## src/rtl/maf_issue_ctrl.sv

```systemverilog
// maf_issue_ctrl: issue controller for the shared multiply-add-fused pipeline.
//
// Arbitrates two requesters round-robin, produces the per-op lane-mode code (cont) for T1,
// enforces idle cycles between ops with different cont codes, and tracks in-flight ops through
// a fixed-latency shift. Results land in a small buffer whose space is reserved by credits at
// issue, so the pipe never has to stall.
//
// Ports
//   clk, rst_n            clock (rising edge), asynchronous active-low reset
//   req_valid/req_ready   per-requester handshake; ready is combinational and one-hot or zero
//   req_mode, req_tag     {req1,req0} 3-bit cont codes and tags
//   flush                 synchronous kill of everything in flight or buffered
//   iss_valid/cont/src/tag op issued into the pipe this cycle (cont 011 = null op)
//   rb_wr_ptr, rb_rd_ptr  result-buffer write index (pipe output) and head index
//   res_valid/src/tag/err head result; res_ready pops it
//   busy                  any op in the pipe or the result buffer
module maf_issue_ctrl #(
  parameter int unsigned PIPE_DEPTH = 8,
  parameter int unsigned RES_DEPTH  = 4,
  parameter int unsigned TAG_W      = 4,
  parameter int unsigned MODE_GAP   = 2
) (
  input  logic                         clk,
  input  logic                         rst_n,
  input  logic [1:0]                   req_valid,
  output logic [1:0]                   req_ready,
  input  logic [5:0]                   req_mode,
  input  logic [2*TAG_W-1:0]           req_tag,
  input  logic                         flush,
  output logic                         iss_valid,
  output logic [2:0]                   iss_cont,
  output logic                         iss_src,
  output logic [TAG_W-1:0]             iss_tag,
  output logic [$clog2(RES_DEPTH)-1:0] rb_wr_ptr,
  output logic [$clog2(RES_DEPTH)-1:0] rb_rd_ptr,
  output logic                         res_valid,
  output logic                         res_src,
  output logic [TAG_W-1:0]             res_tag,
  output logic                         res_err,
  input  logic                         res_ready,
  output logic                         busy
);

  localparam int unsigned PtrW = $clog2(RES_DEPTH);
  localparam int unsigned CntW = $clog2(RES_DEPTH + 1);
  localparam int unsigned AgeW = $clog2(MODE_GAP + 1);

  localparam logic [2:0]      ContNull    = 3'b011;
  localparam logic [CntW-1:0] CreditsFull = CntW'(RES_DEPTH);
  // Age saturates at MODE_GAP: "long enough ago" that a cont change needs no gap.
  localparam logic [AgeW-1:0] AgeSat      = AgeW'(MODE_GAP);
  localparam logic [AgeW-1:0] GapInit     = AgeW'(MODE_GAP - 1);

  typedef enum logic [1:0] {StIdle, StIssue, StGap} state_e;

  // Control state
  state_e          state_q, state_d;
  logic [AgeW-1:0] gap_cnt_q, gap_cnt_d;
  logic [AgeW-1:0] age_q, age_d;           // cycles since last non-null issue
  logic [2:0]      last_cont_q, last_cont_d;
  logic            rr_q, rr_d;             // requester preferred when both are valid
  logic [CntW-1:0] credits_q, credits_d;

  // Pipe tracking shift
  logic [PIPE_DEPTH-1:0] pipe_vld_q;
  logic [PIPE_DEPTH-1:0] pipe_src_q;
  logic [PIPE_DEPTH-1:0] pipe_err_q;
  logic [TAG_W-1:0]      pipe_tag_q [PIPE_DEPTH];

  // Result buffer
  logic             rb_src_q [RES_DEPTH];
  logic             rb_err_q [RES_DEPTH];
  logic [TAG_W-1:0] rb_tag_q [RES_DEPTH];
  logic [PtrW-1:0]  wr_ptr_q, rd_ptr_q;
  logic [CntW-1:0]  count_q, count_d;

  // Arbitration and issue decision
  logic             win;
  logic [2:0]       win_mode;
  logic [TAG_W-1:0] win_tag;
  logic             win_legal;
  logic [2:0]       win_cont;
  logic             can_try;
  logic             need_gap;
  logic             grant;
  logic             rb_wr;
  logic             pop;

  always_comb begin
    win = rr_q;
    if (req_valid == 2'b01) begin
      win = 1'b0;
    end else if (req_valid == 2'b10) begin
      win = 1'b1;
    end
    win_mode = win ? req_mode[5:3] : req_mode[2:0];
    win_tag  = win ? req_tag[2*TAG_W-1:TAG_W] : req_tag[TAG_W-1:0];
  end

  // Legal codes are 000, 001, 010; everything else is issued as a null op with err set.
  assign win_legal = ~win_mode[2] & (win_mode != ContNull);
  assign win_cont  = win_legal ? win_mode : ContNull;

  assign can_try  = ~flush & (state_q != StGap) & (credits_q != '0) & (|req_valid);
  // Null ops never force a gap.
  assign need_gap = win_legal & (win_cont != last_cont_q) & (age_q < AgeSat);
  assign grant    = can_try & ~need_gap;

  assign iss_valid = grant;
  assign iss_src   = grant & win;
  assign iss_cont  = grant ? win_cont : 3'b000;
  assign iss_tag   = grant ? win_tag : '0;
  assign req_ready = grant ? (win ? 2'b10 : 2'b01) : 2'b00;

  assign res_valid = (count_q != '0);
  assign pop       = res_ready & res_valid;
  assign rb_wr     = pipe_vld_q[PIPE_DEPTH-1] & ~flush;

  assign res_src   = res_valid & rb_src_q[rd_ptr_q];
  assign res_err   = res_valid & rb_err_q[rd_ptr_q];
  assign res_tag   = res_valid ? rb_tag_q[rd_ptr_q] : '0;
  assign rb_wr_ptr = wr_ptr_q;
  assign rb_rd_ptr = rd_ptr_q;
  assign busy      = (|pipe_vld_q) | res_valid;

  // FSM next state
  always_comb begin
    state_d   = state_q;
    gap_cnt_d = gap_cnt_q;
    unique case (state_q)
      StIdle, StIssue: begin
        if (can_try && need_gap) begin
          state_d   = StGap;
          gap_cnt_d = GapInit;
        end else if (|req_valid) begin
          if (credits_q != '0) begin
            state_d = StIssue;
          end
        end else begin
          state_d = StIdle;
        end
      end
      StGap: begin
        gap_cnt_d = gap_cnt_q - AgeW'(1);
        if (gap_cnt_q <= AgeW'(1)) begin
          state_d = StIssue;
        end
      end
      default: state_d = StIdle;
    endcase
    if (flush) begin
      state_d   = StIdle;
      gap_cnt_d = '0;
    end
  end

  // Cont history, arbitration pointer, credits, buffer occupancy
  always_comb begin
    age_d       = (age_q < AgeSat) ? age_q + AgeW'(1) : age_q;
    last_cont_d = last_cont_q;
    rr_d        = rr_q;
    credits_d   = credits_q;
    count_d     = count_q;

    if (grant) begin
      rr_d = ~win;
      if (win_legal) begin
        last_cont_d = win_cont;
        age_d       = AgeW'(1);
      end
    end

    unique case ({grant, pop})
      2'b10:   credits_d = credits_q - CntW'(1);
      2'b01:   credits_d = credits_q + CntW'(1);
      default: credits_d = credits_q;
    endcase

    unique case ({rb_wr, pop})
      2'b10:   count_d = count_q + CntW'(1);
      2'b01:   count_d = count_q - CntW'(1);
      default: count_d = count_q;
    endcase

    if (flush) begin
      age_d       = AgeSat;
      last_cont_d = 3'b000;
      credits_d   = CreditsFull;
      count_d     = '0;
    end
  end

  always_ff @(posedge clk or negedge rst_n) begin
    if (!rst_n) begin
      state_q     <= StIdle;
      gap_cnt_q   <= '0;
      age_q       <= AgeSat;
      last_cont_q <= 3'b000;
      rr_q        <= 1'b0;
      credits_q   <= CreditsFull;
      count_q     <= '0;
    end else begin
      state_q     <= state_d;
      gap_cnt_q   <= gap_cnt_d;
      age_q       <= age_d;
      last_cont_q <= last_cont_d;
      rr_q        <= rr_d;
      credits_q   <= credits_d;
      count_q     <= count_d;
    end
  end

  // Tracking shift: one stage per cycle, valid cleared by flush.
  always_ff @(posedge clk or negedge rst_n) begin
    if (!rst_n) begin
      pipe_vld_q <= '0;
      pipe_src_q <= '0;
      pipe_err_q <= '0;
      for (int unsigned k = 0; k < PIPE_DEPTH; k++) begin
        pipe_tag_q[k] <= '0;
      end
    end else begin
      pipe_vld_q[0] <= grant;
      pipe_src_q[0] <= win;
      pipe_err_q[0] <= ~win_legal;
      pipe_tag_q[0] <= win_tag;
      for (int unsigned k = 1; k < PIPE_DEPTH; k++) begin
        pipe_vld_q[k] <= pipe_vld_q[k-1];
        pipe_src_q[k] <= pipe_src_q[k-1];
        pipe_err_q[k] <= pipe_err_q[k-1];
        pipe_tag_q[k] <= pipe_tag_q[k-1];
      end
      if (flush) begin
        pipe_vld_q <= '0;
      end
    end
  end

  // Result buffer: write from the last pipe stage, pop from the head; both may happen together.
  always_ff @(posedge clk or negedge rst_n) begin
    if (!rst_n) begin
      wr_ptr_q <= '0;
      rd_ptr_q <= '0;
      for (int unsigned k = 0; k < RES_DEPTH; k++) begin
        rb_src_q[k] <= 1'b0;
        rb_err_q[k] <= 1'b0;
        rb_tag_q[k] <= '0;
      end
    end else if (flush) begin
      wr_ptr_q <= '0;
      rd_ptr_q <= '0;
    end else begin
      if (rb_wr) begin
        rb_src_q[wr_ptr_q] <= pipe_src_q[PIPE_DEPTH-1];
        rb_err_q[wr_ptr_q] <= pipe_err_q[PIPE_DEPTH-1];
        rb_tag_q[wr_ptr_q] <= pipe_tag_q[PIPE_DEPTH-1];
        wr_ptr_q           <= wr_ptr_q + PtrW'(1);
      end
      if (pop) begin
        rd_ptr_q <= rd_ptr_q + PtrW'(1);
      end
    end
  end

endmodule
```

## config.mk

```make
export PLATFORM = ihp-sg13g2
export DESIGN_NAME = maf_issue_ctrl
export DESIGN_NICKNAME = d
export VERILOG_FILES = /design/src/rtl/maf_issue_ctrl.sv
export SDC_FILE = /design/constraint.sdc
export NUM_CORES = 1
export LEC_CHECK = 0
export ABC_AREA = 1
export BUFFER_PORTS_ARGS = -buffer_cell sg13g2_buf_2
export CAP_MARGIN = 10
export CELL_PAD_IN_SITES_DETAIL_PLACEMENT = 1
export CELL_PAD_IN_SITES_GLOBAL_PLACEMENT = 1
export CORE_ASPECT_RATIO = 1.75
export CORE_MARGIN = 35
export CORE_UTILIZATION = 35
export DETAILED_ROUTE_END_ITERATION = 8
export GPL_ROUTABILITY_DRIVEN = 0
export PLACE_DENSITY = 0.63
export RECOVER_POWER = 25
export SLEW_MARGIN = 5
export SYNTH_ARGS = -nofsm -noshare
export SYNTH_HDL_FRONTEND = slang
export SYNTH_SLANG_ARGS = --single-unit
```

## constraint.sdc

```tcl
create_clock -name clk -period 1.9 [get_ports clk]
set_input_delay 0.19 -clock clk [delete_from_list [all_inputs] [get_ports clk]]
set_output_delay 0.19 -clock clk [all_outputs]
set_load 0.01 [all_outputs]
```

**Word level (Yosys, flattened, before mapping)**

Index checks and enable logic that the tools add are counted.

- Muxes and demuxes: 51
- Add/subtract/negate cells: 8
- Shifts and indexed selects: 0
- $lt $le $gt $ge: 5
- Multipliers: 0
- Div/mod/pow operators: 0
- Equal/unequal tests: 14
- Bitwise operators: 20
- Reduce and logical (&&, ||, !) cells: 19

Operators by type and width:

| cell | number |
|---|---|
| 2-to-1 mux 2 bit | 17 |
| 2-to-1 mux 3 bit | 8 |
| 2-to-1 mux 4 bit | 6 |
| bitwise mux 16 bit | 1 |
| nonzero test 3 bit | 5 |
| bitwise AND 1 bit | 12 |
| case mux 3 bit (2 select lines) | 2 |
| binary-select mux 4 bit (select 2 bit) | 1 |
| bitwise mux 4 bit | 2 |
| demux 4 bit (select 2 bit) | 1 |
| equality test 2 x 1 -> 1 bit (second input constant) | 4 |
| equality test 2 bit (second input constant) | 4 |
| 2-to-1 mux 8 bit | 1 |
| case mux 2 bit (2 select lines) | 2 |
| AND reduction 2 bit | 4 |
| nonzero test 2 bit | 4 |
| OR reduction 8 bit | 1 |
| 2-to-1 mux 1 bit | 7 |
| adder 2 x 1 -> 2 bit (second input constant) | 3 |
| adder 3 x 1 -> 3 bit (second input constant) | 2 |
| greater-or-equal comparator 3 bit (second input constant) | 2 |
| inequality test 3 bit (second input constant) | 2 |
| NOT 2 -> 3 bit | 2 |
| subtractor 3 x 1 -> 3 bit (second input constant) | 2 |
| 15 further kinds | 22 |

- Flip-flop bits (word level): 100
- Bits in latches: 0
- Memories: 0
- Memory bits (writable): 0
- ROM bits: 0
- Output and inout port bits: 23
- Input port bits: 20
- Word-level logic and storage cells: 149

**Logic depth before layout (Yosys ltp)**

Gate-level depths: netlist of run 1.

- Word-level depth: 15
- Gate-level depth with buffers: 18
- Mapped depth without buffers: 18

**Least setup slack after synthesis of run 1**

OpenSTA, ideal clock, no wires.

- Path kind: input port to output port
- From: input req_valid[1]
- To: output req_ready[1]
- Setup slack: 505 ps
- Arrival: 1205 ps
- Stages: 13
- Buffers on the path: 2
- Required time: 1710 ps
- Cell sequence: nand2b_2 nand2_2 nand2b_1 nand2_2 nand2_1 inv_2 nor2_2 nor2_2 nand2_2 nand2_2 buf_4 nor2_1 buf_1

- Longest elaborated chain between the ends: 13
- Elaborated cells between the ends (all ways): 18
- Those cells by class: 4 x eq/ne; 6 x mux; 7 x bitwise; 1 x reduce/logical

Ends and longest elaborated chain:

| item | RTL line | text |
|---|---|---|
| from (decl) | 25 | `input logic [1:0] req_valid,` |
| equality test 2 bit | 93 | `end else if (req_valid == 2'b10) begin` |
| 2-to-1 mux 1 bit | 93 |  |
| 2-to-1 mux 1 bit | 91 | `if (req_valid == 2'b01) begin` |
| 2-to-1 mux 3 bit | 96 | `win_mode = win ? req_mode[5:3] : req_mode[2:0];` |
| inequality test 3 x 2 -> 1 bit / NOT 1 bit (equally long branches) | 101 | `assign win_legal = ~win_mode[2] & (win_mode != ContNull);` |
| bitwise AND 1 bit | 101 |  |
| 2-to-1 mux 3 bit | 102 | `assign win_cont = win_legal ? win_mode : ContNull;` |
| inequality test 3 bit | 106 | `assign need_gap = win_legal & (win_cont != last_cont_q) & (age_q < AgeSat);` |
| bitwise AND 1 bit (2 in series) | 106 |  |
| NOT 1 bit | 107 | `assign grant = can_try & ~need_gap;` |
| bitwise AND 1 bit | 107 |  |
| 2-to-1 mux 2 bit * | 113 | `assign req_ready = grant ? (win ? 2'b10 : 2'b01) : 2'b00;` |
| to (decl) | 26 | `output logic [1:0] req_ready,` |

Mark *: on every way between the ends. The rest lies on a longest branch, timed or not.

**Worst setup path after layout of run 1**

- From: register rr_q
- To: output iss_src

- Longest elaborated chain between the ends: 12
- Elaborated cells between the ends (all ways): 13
- Those cells by class: 2 x eq/ne; 4 x mux; 7 x bitwise

Ends and longest elaborated chain:

| item | RTL line | text |
|---|---|---|
| from (decl) | 61 | `logic rr_q, rr_d;` |
| from (signal assigned) | 207 | `rr_q <= rr_d;` |
| 2-to-1 mux 1 bit * | 93 |  |
| 2-to-1 mux 1 bit * | 91 |  |
| 2-to-1 mux 3 bit | 96 |  |
| inequality test 3 x 2 -> 1 bit / NOT 1 bit (equally long branches) | 101 |  |
| bitwise AND 1 bit | 101 |  |
| 2-to-1 mux 3 bit | 102 |  |
| inequality test 3 bit | 106 |  |
| bitwise AND 1 bit (2 in series) | 106 |  |
| NOT 1 bit | 107 |  |
| bitwise AND 1 bit | 107 |  |
| bitwise AND 1 bit * | 110 | `assign iss_src = grant & win;` |
| to (decl) | 32 | `output logic iss_src,` |

Marked as above.

==> results.md, run 1 <==
* Share of the synthesized area in the top cell type at 0.677
* CP max stage cell: dfrbpq_1
* Failing checks: fanout limit
* Tap Count at 0
* Post-Syn Instances at 370
* Ys Warns at 1
* CP startpoint: rr_q
* Critical path class: reg2out
* PortBufs at 41
* Power per cell area at between 700 and 800 nW/um^2
* Setup crit start kind: flop
* Cell Rows at ~50
* Worst R2R Start: rr_q
* Status: finished, violations left
* Switching part of the total at 0.194
* WL/cell at 26.8 um
* Syn avg cell area at about 19 sq um
* Netlist cell types at 28
* Reg power frac at 0.560
* Switch Pwr at roughly 1.2 mW
* Pre-Repair DR Iteration Count at 4
* Initial Util at 0.358
* GRT Util Overall at 0.0377
* Final Slew Violations at 0
* Min Clock Period, post-route at roughly 1700 ps
* CP bufs+invs at 4
* IO Pins at 43
* Post-synthesis cell area at slightly above 7000 sq um
* Critical Path Fanout Max at 5
* Area contributors post-synth: dfrbpq_1 68%, o21ai_1 5.3%, nand2_1 4.5%
* Final setup violation count at 0
* Worst path required time at ~1700 ps
* Worst vdd ir at slightly below 7 mV
* Critical Path Max Stage Delay at between 150 and 200 ps
* Vias in the first global route at approximately 2900
* Synth-to-layout area growth at 19.0%
* Core area at about 20000 sq um
* Final Hold Viols at 0
* Reg-to-reg critical path endpoint: credits_q[2]
* Clock tree buffer depth at 2
* Overflow after GRT at 0
* Unrepaired setup endpoints after global routing: no
* Fmax at roughly 0.60 GHz
* Hpwl dp at ~9.7 mm
* Worst Path Arrival at roughly 1500 ps
* Root Driver: buf_8
* Initial DRC Count at 100
* Leak pwr at ~720 nW
* Post-synth net total at between 300 and 400
* Initial antenna violation count at 0
* Seq/Total Area, Yosys at 0.677
* Hold Buf Count CTS at 0
* Reg clk slew, reported paths at roughly 30 ps
* Pwr Total at 6.02 mW
* Die footprint at 46200 sq um
* First-pass GRT wire length at slightly below 20 mm
* Worst-Skew Late Latency at a little under 300 ps
* Total wire length at approximately 12 mm
* Hold WC Path Type: in2reg
* Largest net degree at the start of global routing at 17
* ANT cells at 0
* Clk pwr share at 0.315
* Crit end category: output port
* Area leader, netlist: dfrbpq_1
* Rel. slew slack at 0.843
* Fin nets at between 400 and 500
* Setup tns final at 0 ps
* Worst slew pin tran at 393 ps
* CP Depth at 14
* Most used cell, CP: nand2_2
* Final antenna-violating net count at 0
* DR vias/cell at 5.82
* Flop and latch count out of synthesis at 99
* Share of layout cells above drive strength 1 at 0.179
* Combinational share of power at 0.125
* Pins over their fanout limit at 1
* Chip width at about 180 um
* Total number of vias at ~2700
* Cells along the critical path: inv_1 > nand2b_2 > nand2_2 > nand2_1 > nand2_2 > nand2_2 > inv_2 > nor2_2 > nor2_2 > nand2_2 > nand2_2 > buf_1 > nor2_1 > buf_2
* Die height at 259 um
* Max Cap Viol at 0
* TritonCTS Buffers at 17
* CTS tree: done
* DRC errors left at 0
* Reg2reg path depth at 17
* Layout Skew at 7.97 ps
* Int Power at roughly 4.9 mW
* Cell family with most CP delay: simple AND/OR/NAND/NOR gates
* Crit path to: iss_src
* Synth Flop Type: dfrbpq_1
* Clock sink total at just under 100
* H-tree Lvls at 4
* Setup slack, reg-to-reg at between 200 and 300 ps
* Fraction of the cycle the final worst path needs at 0.876
==> flip-flops by register name (all words and copies together) (netlist names), 4 cells and up <==
signal,count
rb_tag_q,16
pipe_err_q,8
pipe_tag_q,32
pipe_src_q,8
pipe_vld_q,8
rb_err_q,4
rb_src_q,4
==> placed cells by master, fill, tap and decap left out <==
master / synthesis / final
mux2_1: 4 / 4
buf_16: 0 / 16
a21oi_1: 22 / 22
a22oi_1: 1 / 1
nand2b_1: 15 / 15
buf_4: 1 / 1
nand2_1: 44 / 44
a21oi_2: 2 / 2
buf_1: 11 / 33
inv_2: 4 / 4
buf_2: 0 / 42
nand3_1: 21 / 21
nand2b_2: 2 / 2
nor2b_1: 13 / 13
o21ai_1: 42 / 42
xnor2_1: 3 / 3
buf_8: 0 / 1
and2_1: 1 / 1
or2_1: 1 / 1
and3_1: 2 / 2
nor2_2: 3 / 3
a21o_1: 3 / 3
tielo: 1 / 1
nor2_1: 15 / 15
nor3_1: 4 / 4
nor4_1: 2 / 2
nor3_2: 1 / 1
dfrbpq_1: 99 / 99
xor2_1: 1 / 1
inv_1: 41 / 54
nand2_2: 11 / 11
==> power by group through the flow <==
stage	clock network (mW)	logic [mW]	registers (mW)
3_3_place_gp	0	0.742	3.39
4_1_cts	1.94	0.766	3.38
5_1_grt	2.01	0.860	3.39
6_report	1.90	0.755	3.37
3_5_place_dp	0	0.763	3.40
2_1_floorplan	0	0.476	3.37
==> final cells by class <==
| type | count | area, sq um |
|---|---|---|
| inverter | 45 | 252 |
| clock buffer | 17 | 749 |
| timing repair buffer | 76 | 635 |
| tie | 1 | 7.26 |
| multi-input combinational | 213 | 1960 |
| fill | 1356 | 11500 |
| sequential | 99 | 4850 |
| clock inverter | 13 | 70.8 |
==> through the flow <==
step | cell area [sq um] | hold slack (ps) | utilization | setup WS, ps | std cells
finish | 8530 | 102 | 0.426 | 235 | 464
global route | 8530 | 79.6 | 0.426 | 22.4 | 464
CTS | 8500 | 91.7 | 0.425 | 64.5 | 461
detailed placement | 7680 | 185 | 0.384 | 300 | 431
global placement | 7680 | 184 | 0.384 | 374 | 431
floorplan | 7170 | 184 | - | 505 | 370
==> metal layers <==
| layer | share of wire | vias to the layer above | GRT usage | wire length [um] |
|---|---|---|---|---|
| Metal1 | - | 1448 | - | - |
| Metal5 | 0 | - | 0 | 0 |
| Metal3 | 0.42 | 20 | 0.0576 | 5190 |
| Metal4 | 0.013 | 0 | 0.000468 | 165 |
| Metal2 | 0.57 | 1231 | 0.0963 | 7070 |
==> how the worst min path moves through the flow <==
stage | from | endpoint | slack, ps | cells after the start
2_1_floorplan | pipe_err_q[0] | pipe_err_q[1] | 180 | 0
3_3_place_gp | pipe_src_q[0] | pipe_src_q[1] | 180 | 0
3_5_place_dp | pipe_tag_q[28] | pipe_tag_q[24] | 180 | 0
4_1_cts | req_tag[1] | pipe_tag_q[29] | 90 | 2
5_1_grt | req_tag[4] | pipe_tag_q[28] | 80 | 2
6_report | req_tag[1] | pipe_tag_q[29] | 100 | 2
==> what timing repair did <==
item,in CTS,in global routing
endpoints found under the setup margin,0,7
setup buffers,0,3
gates resized for setup,0,2
==> Yosys cell counts, types with 2 or more instances <==
cell,n
nor3_1,4
inv_1,41
nor2b_1,13
a21oi_1,22
nor2_1,15
nand2_1,44
xnor2_1,3
mux2_1,4
nor2_2,3
a21o_1,3
and3_1,2
a21oi_2,2
o21ai_1,42
nand2b_2,2
inv_2,4
nand2_2,11
dfrbpq_1,99
nand3_1,21
nand2b_1,15
buf_1,11
nor4_1,2
==> logic make-up after synthesis <==
logic type                share of synthesized area
and+or+nand+nor                               0.164
DFF                                           0.677
AOI/OAI and AO/OA                            0.0919
buffers and inverters                        0.0484
xor gates and xnor gates                    0.00810
muxes                                        0.0101
other                                       0.00101
==> worst register-to-register path: stages, from the launching register on <==
cell      delay (ps)
dfrbpq_1         180
inv_1             50
nand2b_2          80
nand2_2           80
nand2b_1          80
nand2_2           40
nand2_1           90
inv_2             50
nor2_2            50
nor2_2            70
nand2_2           60
nand2_2           50
buf_1            120
nand3_1          150
a21oi_1          150
or2_1            100
nand2_1           60
nand2_1           30
(Power assumes the default switching activity.)
==> run 2, diff against run 1 <==
--- a/config.mk
+++ b/config.mk
@@ -5,17 +5,16 @@
 export SDC_FILE = /design/constraint.sdc
 export NUM_CORES = 1
 export LEC_CHECK = 0
-export ABC_AREA = 1
 export BUFFER_PORTS_ARGS = -buffer_cell sg13g2_buf_2
 export CAP_MARGIN = 10
 export CELL_PAD_IN_SITES_DETAIL_PLACEMENT = 1
 export CELL_PAD_IN_SITES_GLOBAL_PLACEMENT = 1
 export CORE_ASPECT_RATIO = 1.75
-export CORE_MARGIN = 35
+export CORE_MARGIN = 24
 export CORE_UTILIZATION = 35
 export DETAILED_ROUTE_END_ITERATION = 8
 export GPL_ROUTABILITY_DRIVEN = 0
-export PLACE_DENSITY = 0.63
+export PLACE_DENSITY = 0.61
 export RECOVER_POWER = 25
 export SLEW_MARGIN = 5
 export SYNTH_ARGS = -nofsm -noshare
==> run 2 against run 1 <==
The flow still finishes with violations (fanout limit). Clock power hardly changed. Cell count shrank 14%. Hold slack worse by 1.8 ps. Non-clock buffer count did not move. Die area shrank 19%. Area after synthesis up 0.86%. Critical path depth down 5. Design area up 0.34%. Sequential power hardly changed. Wire length decreased by 7.7%. Synthesized cell count shrank 17%. Largest power group unchanged. Highest routed layer unchanged.
==> results.md, run 2 <==
* Status: finished, violations left (unchanged)
* Failing checks: fanout limit (unchanged)
* Reg clk slew, reported paths at 30 ps (about the same)
* Initial antenna violation count at 0 (unchanged)
* Place WS at 256 ps (was 300 ps)
* Critical Path Max Stage Delay at 260 ps (was 190 ps)
* Fin nets at 409 (was 473)
* Ys Warns at 1 (unchanged)
* CP max stage cell: a221oi_1 (was dfrbpq_1)
* Final Slew Violations at 0 (unchanged)
* H-tree Lvls at 4 (unchanged)
* Commonest non-fill, non-tap cell in the layout: dfrbpq_1 (unchanged)
* Initial DRC Count at 73 (was 100)
* Max FFs per register at 32 (unchanged)
* Final Hold Viols at 0 (unchanged)
* Post-synth net total at 327 (was 390)
* Fillers at 1270 (was 1356)
* GRT Util Overall at 0.0441 (was 0.0377)
* Initial Util at 0.360 (was 0.358)
* Synth-to-layout area growth at 18.4% (was 19.0%)
* Flop and latch count out of synthesis at 99 (unchanged)
* Max Cap Viol at 0 (unchanged)
* Worst path required time at 1710 ps (about the same)
* CTS tree: done (unchanged)
* PortBufs at 41 (unchanged)
* Combinational share of power at 0.096 (was 0.125)
* Design area at 8550 sq um (was 8530 sq um)
* Fraction of the cycle the final worst path needs at 0.946 (was 0.876)
* Power per cell area at 679 nW/um^2 (was 707 nW/um^2)
* Worst Path Arrival at 1610 ps (was 1470 ps)
* Total wire length at 11.5 mm (was 12.4 mm)
* Die footprint at 37300 sq um (was 46200 sq um)
* Critical path class: reg2out (unchanged)
* Chip width at 157 um (was 178 um)
* Reg with most FFs: pipe_tag_q (unchanged)
* Worst vdd ir at 4.51 mV (was 6.86 mV)
* Final antenna-violating net count at 0 (unchanged)
* Leak pwr at 749 nW (was 725 nW)
* IO Pins at 43 (unchanged)
* Top flop regs: pipe_tag_q: 32 flops, rb_tag_q: 16 flops (unchanged)
* Layout Skew at 6.87 ps (was 7.97 ps)
* Clock sink total at 99 (unchanged)
* Die height at 238 um (was 259 um)
* Switch Pwr at 1.01 mW (was 1.17 mW)
* Worst-Skew Late Latency at 300 ps (was 290 ps)
* DRC errors left at 0 (unchanged)
* Crit end category: output port (unchanged)
* DR vias/cell at 6.06 (was 5.82)
* Setup crit start kind: flop (unchanged)
* Hold WC Path Type: in2reg (unchanged)
* Rel. slew slack at 0.826 (was 0.843)
* Worst setup margin at 103 ps (was 235 ps)
* ANT cells at 0 (unchanged)
* Most frequent cells in the layout: 98 x dfrbpq_1, 41 x buf_2, 35 x buf_1 (was 99 x dfrbpq_1, 54 x inv_1, 44 x nand2_1)
* Final setup violation count at 0 (unchanged)
* Post-Syn Instances at 307 (was 370)
* Hpwl dp at 8.67 mm (was 9.73 mm)
* Cells along the critical path: or2_1 > a22oi_1 > nand3_1 > a221oi_1 > nor2_2 > nand2_2 > inv_4 > and2_1 > buf_2 (was inv_1 > nand2b_2 > nand2_2 > nand2_1 > nand2_2 > nand2_2 > inv_2 > nor2_2 > nor2_2 > nand2_2 > nand2_2 > buf_1 > nor2_1 > buf_2)
* Seq/Total Area, Yosys at 0.671 (was 0.677)
* Post-synthesis cell area at 7230 sq um (was 7170 sq um)
* Share of the synthesized area in the top cell type at 0.671 (was 0.677)
* Worst slew pin tran at 436 ps (was 393 ps)
* Area leader, netlist: dfrbpq_1 (unchanged)
* Area after DPL at 7700 sq um (was 7680 sq um)
* Cell Rows at 49 (unchanged)
* Syn avg cell area at 23.5 sq um (was 19.4 sq um)
* Vias in the first global route at 2689 (was 2921)
* First-pass GRT wire length at 18.2 mm (was 19.6 mm)
* Int Power at 4.80 mW (was 4.85 mW)
* Tap Count at 0 (unchanged)
* Share of layout cells above drive strength 1 at 0.160 (was 0.179)
* Switching part of the total at 0.174 (was 0.194)
* Clk pwr share at 0.326 (was 0.315)
* Critical Path Fanout Max at 8 (was 5)
* Clock tree buffer depth at 2 (unchanged)
* Fmax at 0.557 GHz (was 0.601 GHz)
* Hold Buf Count CTS at 0 (unchanged)
* Core Util, Final at 0.426 (about the same)
* TritonCTS Buffers at 17 (unchanged)
* Total number of vias at 2422 (was 2699)
* Overflow after GRT at 0 (unchanged)
* Most frequent cell after synthesis: dfrbpq_1 (unchanged)
* Min Clock Period, post-route at 1800 ps (was 1660 ps)
* Area contributors post-synth: dfrbpq_1 67%, mux2_1 7.0%, mux4_1 3.2% (was dfrbpq_1 68%, o21ai_1 5.3%, nand2_1 4.5%)
* Pwr Total at 5.81 mW (was 6.02 mW)
* Reg power frac at 0.578 (was 0.560)
* Most instantiated cells after synthesis: 99 x dfrbpq_1, 28 x mux2_1, 27 x nor2_1, 23 x nor2b_1, 15 x inv_1 (was 99 x dfrbpq_1, 44 x nand2_1, 42 x o21ai_1, 41 x inv_1, 22 x a21oi_1)
* Core area at 20100 sq um (was 20000 sq um)
* Largest net degree at the start of global routing at 17 (unchanged)
* Netlist cell types at 34 (was 28)
* WL/cell at 28.7 um (was 26.8 um)
* Pre-Repair DR Iteration Count at 4 (unchanged)
* Synth Flop Type: dfrbpq_1 (unchanged)
* Pins over their fanout limit at 1 (unchanged)
* Root Driver: buf_8 (unchanged)
run 2: final timing paths:
kind	start	end	slack, ps	cells past startpoint
min reg2reg	pipe_tag_q[7]	pipe_tag_q[3]	190	0
min in group asynchronous	rst_n	pipe_tag_q[16]	190	1
max in group asynchronous	rst_n	rb_err_q[1]	1100	4
max reg2reg	rr_q	last_cont_q[0]	320	11
max	rr_q	iss_src	100	9
min	req_tag[4]	pipe_tag_q[28]	100	2
run 2: through the flow:
| step | std cells | hold slack [ps] | TNS (ps) |
|---|---|---|---|
| 3_5_place_dp | 365 | 185 | 0 |
| 5_1_grt | 400 | 69.1 | -37.2 |
| 3_3_place_gp | 365 | 184 | 0 |
| 4_1_cts | 395 | 82.2 | 0 |
| 6_report | 400 | 100 | 0 |
| 2_1_floorplan | 307 | 184 | 0 |
run 2: what timing repair did:
| action | CTS | global route |
|---|---|---|
| endpoints found under the setup margin | 0 | 6 |
| setup buffers | 0 | 5 |
| gates resized for setup | 0 | 1 |
run 2: power by group through the flow:
stage          Combinational, mW  Sequential (mW)  Clock, mW
4_1_cts                    0.558             3.36       1.93
2_1_floorplan              0.381             3.34          0
3_3_place_gp               0.538             3.38          0
5_1_grt                    0.621             3.38       2.01
3_5_place_dp               0.555             3.38          0
6_report                   0.556             3.36       1.89
run 2: cells by family after synthesis:
kind of cell / after synthesis / share of synthesized area
muxes: 35 / 0.105
DFF: 99 / 0.671
xor gates and xnor gates: 12 / 0.0241
AOI/OAI and AO/OA: 36 / 0.0529
buffers and inverters: 29 / 0.0294
other: 1 / 0.00100
and+or+nand+nor: 95 / 0.117
run 2: per-layer routing:
metal / part of all wire / routed length [um] / track usage
Metal2: 0.59 / 6770 / 0.117
Metal3: 0.40 / 4580 / 0.0642
Metal4: 0.0094 / 108 / 0
Metal5: 0 / 0 / 0
run 2: area by class of cell:
cell class / instances / area, sq um / share of cell area
Sequential cell: 99 / 4850 / 0.567
Multi-Input combinational cell: 178 / 2160 / 0.252
Clock buffer: 17 / 749 / 0.0876
Timing Repair Buffer: 76 / 626 / 0.0732
Inverter: 16 / 92.5 / 0.0108
Clock inverter: 13 / 70.8 / 0.00827
Tie cell: 1 / 7.26 / 0.000848
run 2: worst max-delay path, delay by kind of cell, from the launching register on:
kind                   cells  cell delay [ps]
and+or+nand+nor            5              560
DFF                        1              210
AOI/OAI and AO/OA          2              410
buffers and inverters      2              150
==> run 3, diff against run 2 <==
--- a/config.mk
+++ b/config.mk
@@ -14,7 +14,7 @@
 export CORE_UTILIZATION = 35
 export DETAILED_ROUTE_END_ITERATION = 8
 export GPL_ROUTABILITY_DRIVEN = 0
-export PLACE_DENSITY = 0.61
+export PLACE_DENSITY = 0.6
 export RECOVER_POWER = 25
 export SLEW_MARGIN = 5
 export SYNTH_ARGS = -nofsm -noshare
==> run 3 against run 2 <==
The run still ends with fanout limit unresolved. Register-to-register slack about the same. Non-clock buffer count is 2 lower. First-iteration DRC count is 16% higher. Design area fell by 0.17%. Sequential share of layout area increased by 0.096 points. Sequential cell count unchanged. Critical path depth is 1 higher. Die area unchanged. Via count is 1.8% higher. Critical endpoint unchanged. Highest routed layer unchanged.
==> results.md, run 3 (same netlist as run 2, synthesis figures left out) <==
* Worst Path Arrival at 1580 ps (was 1610 ps)
* IO Pins at 43 (unchanged)
* Setup crit start kind: flop (unchanged)
* Final Slew Violations at 0 (unchanged)
* Total number of vias at 2466 (was 2422)
* Initial Util at 0.360 (unchanged)
* Vias in the first global route at 2691 (was 2689)
* GRT Util Overall at 0.0448 (was 0.0441)
* TritonCTS Buffers at 17 (unchanged)
* Synth-to-layout area growth at 18.2% (was 18.4%)
* Core area at 20100 sq um (unchanged)
* CTS tree: done (unchanged)
* Min Clock Period, post-route at 1770 ps (was 1800 ps)
* Worst path required time at 1710 ps (about the same)
* Reg2reg path depth at 11 (unchanged)
* Final antenna-violating net count at 0 (unchanged)
* Setup slack, reg-to-reg at 330 ps (was 320 ps)
* Tap Count at 0 (unchanged)
* Largest net degree at the start of global routing at 17 (unchanged)
* Critical Path Fanout Max at 8 (unchanged)
* Failing checks: fanout limit (unchanged)
* Chip width at 157 um (unchanged)
* Worst vdd ir at 5.03 mV (was 4.51 mV)
* Layout Skew at 5.35 ps (was 6.87 ps)
* Status: finished, violations left (unchanged)
* First-pass GRT wire length at 18.6 mm (was 18.2 mm)
* Reg with most FFs: pipe_tag_q (unchanged)
* Hold Buf Count CTS at 0 (unchanged)
* Pins over their fanout limit at 1 (unchanged)
* Hold_sp: flush (was req_tag[4])
* Place WS at 273 ps (was 256 ps)
* Setup tns final at 0 ps (unchanged)
* Die footprint at 37300 sq um (unchanged)
* Commonest non-fill, non-tap cell in the layout: dfrbpq_1 (unchanged)
* Pre-Repair DR Iteration Count at 4 (unchanged)
* Power per cell area at 679 nW/um^2 (about the same)
* Most frequent cells in the layout: 98 x dfrbpq_1, 41 x buf_2, 33 x buf_1 (was 98 x dfrbpq_1, 41 x buf_2, 35 x buf_1)
* Worst slew pin tran at 401 ps (was 436 ps)
* Hold WC Path Type: in2reg (unchanged)
* Leak pwr at 748 nW (was 749 nW)
* PortBufs at 41 (unchanged)
* Pwr Total at 5.80 mW (was 5.81 mW)
* Min-Delay Endpoint: gap_cnt_q[1] (was pipe_tag_q[28])
* Die height at 238 um (unchanged)
* Worst R2R Start: rr_q (unchanged)
* Final Hold Viols at 0 (unchanged)
* Final setup violation count at 0 (unchanged)
* Hpwl dp at 8.65 mm (was 8.67 mm)
* Initial antenna violation count at 0 (unchanged)
* Unrepaired setup endpoints after global routing: no
* Max FFs per register at 32 (unchanged)
* Worst-Skew Late Latency at 300 ps (about the same)
* Dpl cells at 364 (was 365)
* Rel. slew slack at 0.840 (was 0.826)
* Reg clk slew, reported paths at 30 ps (about the same)
* H-tree Lvls at 4 (unchanged)
* Root Driver: buf_8 (unchanged)
* Crit end category: output port (unchanged)
* Top flop regs: pipe_tag_q: 32 flops, rb_tag_q: 16 flops (unchanged)
* Fillers at 1278 (was 1270)
* Register area at 4850 sq um (unchanged)
* WL/cell at 29.0 um (was 28.7 um)
* Worst Hold Depth at 2 (unchanged)
* Clock sink total at 99 (unchanged)
* Multi-input gate area at 2160 sq um (unchanged)
* Fraction of the cycle the final worst path needs at 0.930 (was 0.946)
* Reg-to-reg critical path endpoint: last_cont_q[0] (unchanged)
* Fin nets at 407 (was 409)
* Worst setup margin at 133 ps (was 103 ps)
* Critical path class: reg2out (unchanged)
* ANT cells at 0 (unchanged)
* Total wire length at 11.5 mm (about the same)
* DRC errors left at 0 (unchanged)
* Clock tree buffer depth at 2 (unchanged)
* Initial DRC Count at 85 (was 73)
* Hold_ws at 73.0 ps (was 100 ps)
* Max Cap Viol at 0 (unchanged)
* Share of layout cells above drive strength 1 at 0.161 (was 0.160)
* DR vias/cell at 6.20 (was 6.06)
* Final non-filler cell total at 398 (was 400)
* Cell Rows at 49 (unchanged)
* Fmax at 0.566 GHz (was 0.557 GHz)
* Overflow after GRT at 0 (unchanged)
[run 3: cell count changes in the layout (fill, tap and decap cells not counted), sizes merged]
| cell | previous run | this run |
|---|---|---|
| buf | 93 | 91 |
[run 3: where the power goes]
group / internal, mW / switching [mW]
combinational: 0.263 / 0.289
sequential: 3.25 / 0.109
clock: 1.28 / 0.609
[run 3: stage by stage]
step | cell area, sq um | util
2_1_floorplan | 7230 | -
3_3_place_gp | 7690 | 0.383
3_5_place_dp | 7690 | 0.383
4_1_cts | 8510 | 0.424
5_1_grt | 8540 | 0.425
6_report | 8540 | 0.425
[run 3: metal layers]
layer / track usage / wire (um) / up-vias
Metal3: 0.0644 / 4710 / 15
Metal2: 0.120 / 6730 / 1133
Metal5: 0 / 0 / -
Metal1: - / - / 1318
Metal4: 0.000118 / 105 / 0
[run 3: cell type report]
class / count / share of cell area
Inverter: 16 / 0.0108
Multi-Input combinational cell: 178 / 0.253
Sequential cell: 99 / 0.568
Tie cell: 1 / 0.000850
Clock buffer: 17 / 0.0877
Timing Repair Buffer: 74 / 0.0716
Clock inverter: 13 / 0.00829
[run 3: worst max path at each step]
stage	slack [ps]	to	from	cells after the start
6_report	130	iss_src	rr_q	10
3_5_place_dp	270	last_cont_q[0]	req_valid[1]	10
5_1_grt	30	iss_src	rr_q	10
2_1_floorplan	530	req_ready[1]	rr_q	9
3_3_place_gp	350	credits_q[0]	req_valid[1]	11
4_1_cts	50	iss_src	rr_q	9
[run 3: timing repair]
item / in CTS / in global routing
setup buffers: 0 / 4
gates resized for setup: 0 / 1
endpoints found under the setup margin: 0 / 6
[run 3: critical path, stage by stage (launching register included)]
cell and delay [ps]:
dfrbpq_2 210, or2_1 140, a21o_1 130, o21ai_1 130
a221oi_1 60, buf_2 110, nor2_2 90, nand2_2 130
inv_4 70, and2_1 120, buf_2 100
